This design was run with a modified .lib file in place of the original IHP SG13G2 PDK's. Gate delays, capacitances and power were changed (see the excerpt below), so these are not the results of the original IHP SG13G2. The PDK's .lef, .gds and wire RC files are unchanged.

===== config.mk =====
export PLATFORM = ihp-sg13g2
export DESIGN_NAME = shift_left_right
export DESIGN_NICKNAME = d
export VERILOG_FILES = /design/src/rtl/shift_left_right_pkg.sv /design/src/rtl/shift_left_right_shift_stage.sv /design/src/rtl/shift_left_right.sv
export SDC_FILE = /design/constraint.sdc
export NUM_CORES = 1
export LEC_CHECK = 0
export BUFFER_PORTS_ARGS = -buffer_cell sg13g2_buf_2
export CORE_AREA = 20 20 83 86
export CTS_CLUSTER_DIAMETER = 60
export DETAILED_ROUTE_END_ITERATION = 8
export DIE_AREA = 0 0 103 106
export LIB_FILES = /design/modified/sg13g2_stdcell_typ_1p20V_25C.lib
export PLACE_DENSITY_LB_ADDON = 0.05
export SYNTH_ARGS = -nofsm -noshare
export SYNTH_HDL_FRONTEND = slang
export SYNTH_SLANG_ARGS = --single-unit

===== constraint.sdc =====
create_clock -name clk -period 0.8 [get_ports clk]
set_clock_uncertainty 0.05 [all_clocks]
set_input_delay 0.12 -clock clk [delete_from_list [all_inputs] [get_ports clk]]
set_output_delay 0.12 -clock clk [all_outputs]
set_load 0.005 [all_outputs]

===== src/rtl/shift_left_right_pkg.sv =====
// Shared encodings for the shift_left_right barrel shifter.
// Holds the direction encoding used on the dir port and inside each shift stage.
// No types or state; constants only.
package shift_left_right_pkg;

    localparam logic DIR_LEFT  = 1'b0;  // toward MSB, zero-fill LSBs
    localparam logic DIR_RIGHT = 1'b1;  // toward LSB, zero-fill MSBs (logical)

endpackage : shift_left_right_pkg


===== src/rtl/shift_left_right_shift_stage.sv =====
// Purpose: one combinational barrel stage, a conditional logical shift by a fixed AMOUNT.
// Latency: 0 cycles (pure combinational).
// Backpressure: none; the output follows the inputs.
// Ports: en enables the shift (otherwise pass-through), dir picks left/right,
//        din is the stage input, dout is the stage output.
module shift_stage
    import shift_left_right_pkg::*;
#(
    parameter int WIDTH  = 4,
    parameter int AMOUNT = 1
) (
    input  logic             en,
    input  logic             dir,
    input  logic [WIDTH-1:0] din,
    output logic [WIDTH-1:0] dout
);

    always_comb begin
        dout = din;
        if (en) begin
            if (dir == DIR_LEFT) begin
                dout = din << AMOUNT;
            end else begin
                dout = din >> AMOUNT;
            end
        end
    end

endmodule : shift_stage


===== src/rtl/shift_left_right.sv =====
// Purpose: logical barrel shifter (left/right by 0..WIDTH-1) with a registered result and valid flag.
// Latency: 1 cycle, throughput 1 per cycle; out holds when in_valid is low.
// Backpressure: none; every in_valid cycle yields out_valid on the following edge.
// Ports: clk, rst (async active-high), in_valid/in/dir/num request, out/out_valid registered result.
module shift_left_right #(
    parameter int WIDTH = 4,
    parameter int NUM_W = $clog2(WIDTH)
) (
    input  logic             clk,
    input  logic             rst,
    input  logic             in_valid,
    input  logic [WIDTH-1:0] in,
    input  logic             dir,
    input  logic [NUM_W-1:0] num,
    output logic [WIDTH-1:0] out,
    output logic             out_valid
);

    // stage_dat[0] is the operand; stage_dat[NUM_W] is the fully shifted value.
    logic [WIDTH-1:0] stage_dat [NUM_W+1];

    logic [WIDTH-1:0] out_d, out_q;
    logic             out_valid_d, out_valid_q;

    assign stage_dat[0] = in;

    // Stage k shifts by 2^k. Each stage amount is below WIDTH, and when the
    // summed shift reaches WIDTH or more (non-power-of-two WIDTH) every bit has
    // been pushed out, so the zero result falls out without extra clamping.
    for (genvar k = 0; k < NUM_W; k++) begin : g_stage
        shift_stage #(
            .WIDTH  (WIDTH),
            .AMOUNT (1 << k)
        ) u_stage (
            .en   (num[k]),
            .dir  (dir),
            .din  (stage_dat[k]),
            .dout (stage_dat[k+1])
        );
    end

    always_comb begin
        out_d       = out_q;
        out_valid_d = 1'b0;
        if (in_valid) begin
            out_d       = stage_dat[NUM_W];
            out_valid_d = 1'b1;
        end
    end

    always_ff @(posedge clk or posedge rst) begin
        if (rst) begin
            out_q       <= '0;
            out_valid_q <= 1'b0;
        end else begin
            out_q       <= out_d;
            out_valid_q <= out_valid_d;
        end
    end

    assign out       = out_q;
    assign out_valid = out_valid_q;

endmodule : shift_left_right


===== ihp-sg13g2_excerpts/config.mk =====
# From ihp-sg13g2/config.mk (excerpt)
# The design's config.mk overrides what is set with ?=.
export DONT_USE_CELLS += \
sg13g2_lgcp_1 \
sg13g2_sighold \
sg13g2_slgcp_1 \
sg13g2_dfrbp_2
export MIN_ROUTING_LAYER    ?= Metal2
export MAX_ROUTING_LAYER    ?= Metal5

===== ihp-sg13g2_excerpts/tech.lef =====
# From ihp-sg13g2/lef/sg13g2_tech.lef (excerpt)
LAYER Metal1
  TYPE ROUTING ;
  DIRECTION HORIZONTAL ;
  PITCH 0.42 ;
  WIDTH 0.16 ;
END Metal1
LAYER Metal2
  TYPE ROUTING ;
  DIRECTION VERTICAL ;
  PITCH 0.48 ;
  WIDTH 0.20 ;
END Metal2
LAYER Metal3
  TYPE ROUTING ;
  DIRECTION HORIZONTAL ;
  PITCH 0.42 ;
  WIDTH 0.20 ;
END Metal3
LAYER Metal4
  TYPE ROUTING ;
  DIRECTION VERTICAL ;
  PITCH 0.48 ;
  WIDTH 0.20 ;
END Metal4
LAYER Metal5
  TYPE ROUTING ;
  DIRECTION HORIZONTAL ;
  PITCH 0.42 ;
  WIDTH 0.20 ;
END Metal5
# From ihp-sg13g2/lef/sg13g2_stdcell.lef (excerpt)
SITE CoreSite
  CLASS CORE ;
  SIZE 0.48 BY 3.78 ;
END CoreSite

===== ihp-sg13g2_excerpts/setRC.tcl =====
# From ihp-sg13g2/setRC.tcl (excerpt)
# Resistance in kohm and capacitance in pF, per um of wire. Final timing uses extracted values instead.
set_layer_rc -layer Metal2 -resistance 2.53519E-03 -capacitance 1.69121E-04
set_layer_rc -layer Metal3 -resistance 1.54329E-03 -capacitance 1.82832E-04
set_layer_rc -layer Metal4 -resistance 6.31424E-04 -capacitance 1.66454E-04
set_layer_rc -layer Metal5 -resistance 6.84051E-04 -capacitance 8.57431E-05
set_wire_rc -signal -resistance 2.07259E-03 -capacitance 1.73072E-04
set_wire_rc -clock -resistance 2.48603E-03 -capacitance 1.44812E-04

===== ihp-sg13g2_excerpts/modified/cells.lib =====
/* Modified .lib (not the original IHP SG13G2 values) */
/* An excerpt, not the whole library; the values are the modified ones that the flow read. It holds,
   for a selection of cell families, the type with the most total area after synthesis. Some cells
   of the worst setup path after synthesis are included. Delay tables are given for some arcs of
   that path, cut to the rows and columns near its slews and loads. Where several tables fit an
   arc's edges, the slowest sets its delay; tables that set no delay on this path are left out.
   Further tables are examples, with their first few index points only. Other cells, attributes and
   tables are omitted. */
/* /design/modified/sg13g2_stdcell_typ_1p20V_25C.lib (modified) */
library (sg13g2_stdcell_typ_1p20V_25C) {
  delay_model : table_lookup;
  capacitive_load_unit (1,pf);
  leakage_power_unit : "1pW";
  time_unit : "1ns";
  voltage_unit : "1V";
  nom_voltage : 1.2;
  power_lut_template (POWER_7x7ds1) {
    variable_1 : input_transition_time;
    variable_2 : total_output_net_capacitance;
  }
  lu_table_template (TIMING_DELAY_7x7ds1) {
    variable_1 : input_net_transition;
    variable_2 : total_output_net_capacitance;
  }
  power_lut_template (passive_POWER_7x1ds1) {
    variable_1 : input_transition_time;
  }
  cell (sg13g2_a21o_1) {
    area : 12.7008;
    cell_leakage_power : 161.462;
    pin (X) {
      direction : "output";
      function : "((A1*A2)+B1)";
      max_capacitance : 0.3;
      timing () {
        related_pin : "A2";
        timing_sense : positive_unate;
        timing_type : combinational;
        when : "!B1";
        cell_fall (TIMING_DELAY_7x7ds1) {
          index_1 ("0.0186, 0.0966, 0.174");
          index_2 ("0.001, 0.0234");
          values ( \
            "0.0955253, 0.156781", \
            "0.125214, 0.187095", \
            "0.145875, 0.209064" \
          );
        }
      }
    }
    pin (A1) {
      direction : "input";
      capacitance : 0.00220124;
    }
    pin (A2) {
      direction : "input";
      capacitance : 0.00227395;
    }
    pin (B1) {
      direction : "input";
      capacitance : 0.00213162;
    }
  }
  cell (sg13g2_buf_8) {
    area : 23.5872;
    cell_leakage_power : 1032.11;
    pin (X) {
      direction : "output";
      function : "A";
      max_capacitance : 2.4;
      timing () {
        related_pin : "A";
        timing_sense : positive_unate;
        timing_type : combinational;
        cell_fall (TIMING_DELAY_7x7ds1) {
          index_1 ("0.0186, 0.0966");
          index_2 ("0.001, 0.1872, 0.312");
          values ( \
            "0.0687145, 0.140157, 0.179089", \
            "0.109216, 0.181977, 0.220975" \
          );
        }
      }
    }
    pin (A) {
      direction : "input";
      capacitance : 0.0077092;
    }
  }
  cell (sg13g2_dfrbpq_1) {
    area : 48.9888;
    cell_leakage_power : 428.833;
    pin (Q) {
      direction : "output";
      function : "IQ";
      max_capacitance : 0.3;
      timing () {
        related_pin : "CLK";
        timing_sense : non_unate;
        timing_type : rising_edge;
        cell_rise (TIMING_DELAY_7x7ds1) {
          index_1 ("0.0186, 0.0966");
          index_2 ("0.001, 0.0234, 0.039");
          values ( \
            "0.173506, 0.245927, 0.294008", \
            "0.21521, 0.288269, 0.336479" \
          );
        }
      }
    }
    pin (CLK) {
      direction : "input";
      capacitance : 0.00296356;
      internal_power () {
        rise_power (passive_POWER_7x1ds1) {
          index_1 ("0.0186, 0.0966");
          values ( \
            "0.0148027, 0.0142851" \
          );
        }
      }
    }
    pin (D) {
      direction : "input";
      capacitance : 0.00151899;
    }
    pin (RESET_B) {
      direction : "input";
      capacitance : 0.00544273;
    }
    ff (IQ,IQN) {
      clear : "RESET_B'";
      clocked_on : "CLK";
      next_state : "D";
    }
  }
  cell (sg13g2_inv_1) {
    area : 5.4432;
    cell_leakage_power : 44.1022;
    pin (Y) {
      direction : "output";
      function : "!(A)";
      max_capacitance : 0.3;
      timing () {
        related_pin : "A";
        timing_sense : negative_unate;
        timing_type : combinational;
        cell_rise (TIMING_DELAY_7x7ds1) {
          index_1 ("0.0186, 0.0966, 0.174");
          index_2 ("0.001, 0.0234");
          values ( \
            "0.0156292, 0.0645216", \
            "0.0302734, 0.096808", \
            "0.0375891, 0.122383" \
          );
        }
      }
    }
    pin (A) {
      direction : "input";
      capacitance : 0.00286745;
    }
  }
  cell (sg13g2_mux2_1) {
    area : 18.144;
    cell_leakage_power : 354.728;
    pin (X) {
      direction : "output";
      function : "(!S*A0)+(S*A1)";
      max_capacitance : 0.3;
      timing () {
        related_pin : "A0";
        timing_sense : positive_unate;
        timing_type : combinational;
        cell_rise (TIMING_DELAY_7x7ds1) {
          index_1 ("0.0186, 0.0966, 0.174");
          index_2 ("0.001, 0.0234, 0.039");
          values ( \
            "0.0583219, 0.110455, 0.143224", \
            "0.0845385, 0.136917, 0.169757", \
            "0.102379, 0.155416, 0.188362" \
          );
        }
      }
      internal_power () {
        related_pin : "S";
        rise_power (POWER_7x7ds1) {
          index_1 ("0.0186, 0.0966, 0.174");
          index_2 ("0.001, 0.0234");
          values ( \
            "0.0108921, 0.0113488", \
            "0.0107825, 0.0112161", \
            "0.0107451, 0.0110937" \
          );
        }
      }
    }
    pin (A0) {
      direction : "input";
      capacitance : 0.00269713;
    }
    pin (A1) {
      direction : "input";
      capacitance : 0.00279807;
    }
    pin (S) {
      direction : "input";
      capacitance : 0.0048988;
    }
  }
  cell (sg13g2_nand2b_1) {
    area : 9.072;
    cell_leakage_power : 135.049;
    pin (Y) {
      direction : "output";
      function : "!(!A_N*B)";
      max_capacitance : 0.3;
      internal_power () {
        related_pin : "B";
        rise_power (POWER_7x7ds1) {
          index_1 ("0.0186, 0.0966");
          index_2 ("0.001, 0.0234");
          values ( \
            "0.00242413, 0.0026058", \
            "0.00225247, 0.00244929" \
          );
        }
      }
    }
    pin (A_N) {
      direction : "input";
      capacitance : 0.00213007;
    }
    pin (B) {
      direction : "input";
      capacitance : 0.0028741;
    }
  }
  cell (sg13g2_nand3_1) {
    area : 9.072;
    pin (Y) {
      direction : "output";
      function : "!(A*B*C)";
      max_capacitance : 0.3;
      timing () {
        related_pin : "B";
        timing_sense : negative_unate;
        timing_type : combinational;
        cell_rise (TIMING_DELAY_7x7ds1) {
          index_1 ("0.0186, 0.0966");
          index_2 ("0.001, 0.0234");
          values ( \
            "0.0310141, 0.0977501", \
            "0.0598994, 0.143244" \
          );
        }
      }
    }
    pin (A) {
      direction : "input";
      capacitance : 0.00273578;
    }
    pin (B) {
      direction : "input";
      capacitance : 0.00285902;
    }
    pin (C) {
      direction : "input";
      capacitance : 0.00283021;
    }
  }
  cell (sg13g2_nand3b_1) {
    area : 12.7008;
    pin (Y) {
      direction : "output";
      function : "!(!A_N*B*C)";
      max_capacitance : 0.3;
      timing () {
        related_pin : "A_N";
        timing_sense : positive_unate;
        timing_type : combinational;
        cell_fall (TIMING_DELAY_7x7ds1) {
          index_1 ("0.0186, 0.0966, 0.174");
          index_2 ("0.001, 0.0234");
          values ( \
            "0.0799555, 0.22476", \
            "0.113094, 0.257919", \
            "0.133489, 0.278391" \
          );
        }
      }
    }
    pin (A_N) {
      direction : "input";
      capacitance : 0.00211143;
    }
    pin (B) {
      direction : "input";
      capacitance : 0.00282444;
    }
    pin (C) {
      direction : "input";
      capacitance : 0.00284035;
    }
  }
  cell (sg13g2_nor2b_1) {
    area : 9.072;
    cell_leakage_power : 156.31;
    pin (Y) {
      direction : "output";
      function : "!(A+!B_N)";
      max_capacitance : 0.3;
      timing () {
        related_pin : "A";
        timing_sense : negative_unate;
        timing_type : combinational;
        cell_rise (TIMING_DELAY_7x7ds1) {
          index_1 ("0.0186, 0.0966");
          index_2 ("0.001, 0.0234");
          values ( \
            "0.0441525, 0.21011", \
            "0.0728176, 0.2542" \
          );
        }
      }
    }
    pin (A) {
      direction : "input";
      capacitance : 0.00213414;
    }
    pin (B_N) {
      direction : "input";
      capacitance : 0.00165413;
    }
  }
}

(results with the modified .lib)
## Cells and area after synthesis, for the excerpt's cell types

Cells by type:

| library cell | count | area (µm²) |
|---|---|---|
| dfrbpq_1 | 5 | 244.9 |
| nand2b_1 | 10 | 90.7 |
| mux2_1 | 4 | 72.6 |
| nand3_1 | 8 | 72.6 |
| a21o_1 | 4 | 50.8 |
| buf_8 | 2 | 47.2 |
| nand3b_1 | 2 | 25.4 |
| inv_1 | 2 | 10.9 |
| nor2b_1 | 1 | 9.1 |
| types not in the excerpt (1) | 2 | 21.8 |
| total | 40 | 645.9 |

## Cell delays on the worst setup path before layout

Ideal clock, no wire load.

- Path type: input -> register
- Input arrival: 0.1200 ns

Arc by arc:

| library cell | timing arc | edges | input slew (ns) | fanout | load capacitance (pF) | arc delay (ns) | arrival at the output (ns) |
|---|---|---|---|---|---|---|---|
| buf_8 | A to X | fall to fall | 0.0000 | 8 | 0.0250 | 0.0682 | 0.1882 |
| nand3b_1 | A_N to Y | fall to fall | 0.0265 | 1 | 0.0022 | 0.0913 | 0.2795 |
| a21o_1 | A2 to X | fall to fall | 0.0493 | 1 | 0.0028 | 0.1120 | 0.3916 |
| nand3_1 | B to Y | fall to rise | 0.0258 | 1 | 0.0015 | 0.0352 | 0.4268 |

- Arrival: 0.4268 ns
- Required time: 0.6147 ns
- Slack: 0.1879 ns

(results with the modified .lib)
==> run summary <==
Status - finished, final reports clean
Ranking of synthesized cells by area - dfrbpq_1, nand2b_1, mux2_1
GRT Util Overall - 0.0213
First-pass GRT wire length - 2350 um
Setup CP Type - flop to output port
CP Data Required Time - 0.63 ns
Count leader, synth - nand2b_1
DP Wirelength - 1260 um
Routed len/inst - 26.4 um
Tot Pwr - 771 uW
Slew margin rel. - 0.955
HP Class - input port to flop
Top Ports - 15
1st-pass router iterations - 3
Number of clock sinks - 5
Area fraction of the dominant cell type after synthesis - 0.379
Bufs and invs on worst path - 1
Worst Setup Start Kind - flop
Power density over the cells - 997 nW/um^2
Max-slew violations - 0
Largest net degree at the start of global routing - 9
Fin crit period - 0.631 ns
Area of the multi-input gates - 343 sq um
Die Area - 10900 sq um
Portion of netlist area occupied by mux cells - 0.112
GRT overflow - 0
Vias per cell - 5.74
Primary FF master, synth - dfrbpq_1
Ant diodes - 0
Worst Hold Launch - in_valid
Peak VDD IR - 3.74 mV
Setup repair bufs after CTS - 0
Final worst slack - 0.169 ns
Cell count after synthesis - 40
Number of global-route vias before repair - 397
Root buffer cell - buf_2
Die H - 106 um
TritonCTS Buffers - 3
Hold path cells - 2
Number of max-fanout violations in the final report - 0
Final setup vio count - 0
Tap Count - 0
PostCTS Resize Cnt - 0
RSZ-0062 raised after global routing - no
Area of the mapped netlist - 646 sq um
Cells along the critical path - buf_2
Main combinational cell family by area after synthesis - simple AND/OR/NAND/NOR gates
Setup TNS - 0 ns
Fill cells - 286
Arr. time, crit path - 0.46 ns
Starting Density - 0.171
Hold Crit Endpoint - out_valid
Total number of vias - 333
Antenna-violating nets left - 0
Nets@finish - 69
Fmax achieved - 1590 MHz
Post-synthesis sequential area ratio - 0.379
Tcrit/Tclk final - 0.789
Compound-cell area share of the yosys netlist - 0.0787
Final hold vios - 0
Mean Syn Cell Area - 16.1 sq um
Worst Setup Slack post-DPL - 0.0402 ns
Synth Warn # - 1
Core ar. - 3770 sq um
RePlAce Congestion - 0.536
Die X - 103 um
R2R depth - 2
Simple-Gate Fraction of Synth Area - 0.340
Max stage delay cell, worst path - dfrbpq_1
Area grow syn2layout - 19.7%
Initial antenna violation count - 0
Reg clk slew, reported paths - 0.04 ns
Lkg Pwr - 0.275 uW
Number of max-cap violations - 0
#FFs+latches synth - 5
CTS tree - built
CP endpoint kind - output port
CTS H-tree depth - 1
1st-iter DRT viols - 7
Row Count - 16
Reg area - 245 sq um
Final hold slack - 0.157 ns
WL final - 1530 um
XOR/XNOR Fraction of Synth Area - 0
Setup slack, reg-to-reg - 0.30 ns
Clock Latency Late Sink - 0.16 ns
Cts-stage hold buffer count - 0
Dominant cell type by area after synthesis - dfrbpq_1
Share of cells above drive strength 1 - 0.293
Reg-to-Reg Start - out[3]
CP top delay family - flip-flops
Measured slew at the worst slew-check pin - 0.113 ns
Worst R2R End - out[3]
Worst-path fanout max - 2
DRC viols - 0
CP max stage delay - 0.21 ns
PortBufs - 14
Top cells by count, synth - nand2b_1, nand3_1, dfrbpq_1
Yosys cell types - 10
Clk buf depth - 2
Syn nets - 50
-- flip-flops by register name, indices dropped and copies added, names as in the netlist --
signal and count:
out 4, out_valid 1
-- stage by stage --
stage,utilization,cell area (sq um),std cells
finish,0.205,773,58
global route,0.205,773,58
detailed placement,0.196,740,54
global placement,0.196,740,54
floorplan,-,646,40
CTS,0.205,773,58
-- power breakdown --
part	total, uW	switching (uW)	internal [uW]
Sequential	495	6.59	488
Clock	162	64.2	97.7
Combinational	114	45.5	68.1
Total	771	116	654
-- how the worst max path moves through the flow --
stage	slack, ns	endpoint	cells after the start	startpoint
after floorplan	0.19	out[3]	4	dir
final	0.17	out[1]	1	out[1]
after CTS	0.16	out[1]	1	out[1]
after global placement	0.04	out[1]	4	num[0]
after global routing	0.12	out[3]	1	out[3]
after detailed placement	0.04	out[1]	4	num[0]
-- placed cells by master (no fill, tap or decap), drive strengths merged --
master and count:
a21o 4, buf 19, dfrbpq 5, inv 3, mux2 4, nand2b 10
nand3 8, nand3b 2, nand4 2, nor2b 1
-- final cells by class --
cell class                 instances  area share
multi-input combinational         31       0.444
sequential                         5       0.317
timing repair buffer              16       0.183
clock buffer                       3      0.0352
inverter                           2      0.0141
clock inverter                     1     0.00704
-- layer usage --
metal / up-vias / global-route usage / routed length [um]
Metal3: 0 / 0.0431 / 921
Metal1: 178 / - / -
Metal2: 155 / 0.0414 / 611
Metal4: 0 / 0 / 0
Metal5: - / 0 / 0
-- cells by family after synthesis --
logic type / count (synthesis)
AND/OR/NAND/NOR: 23
multiplexers: 4
AO/OA/AOI/OAI: 4
flip-flops: 5
buffers and inverters: 4
No activity file was read; power rests on OpenSTA's default activity.
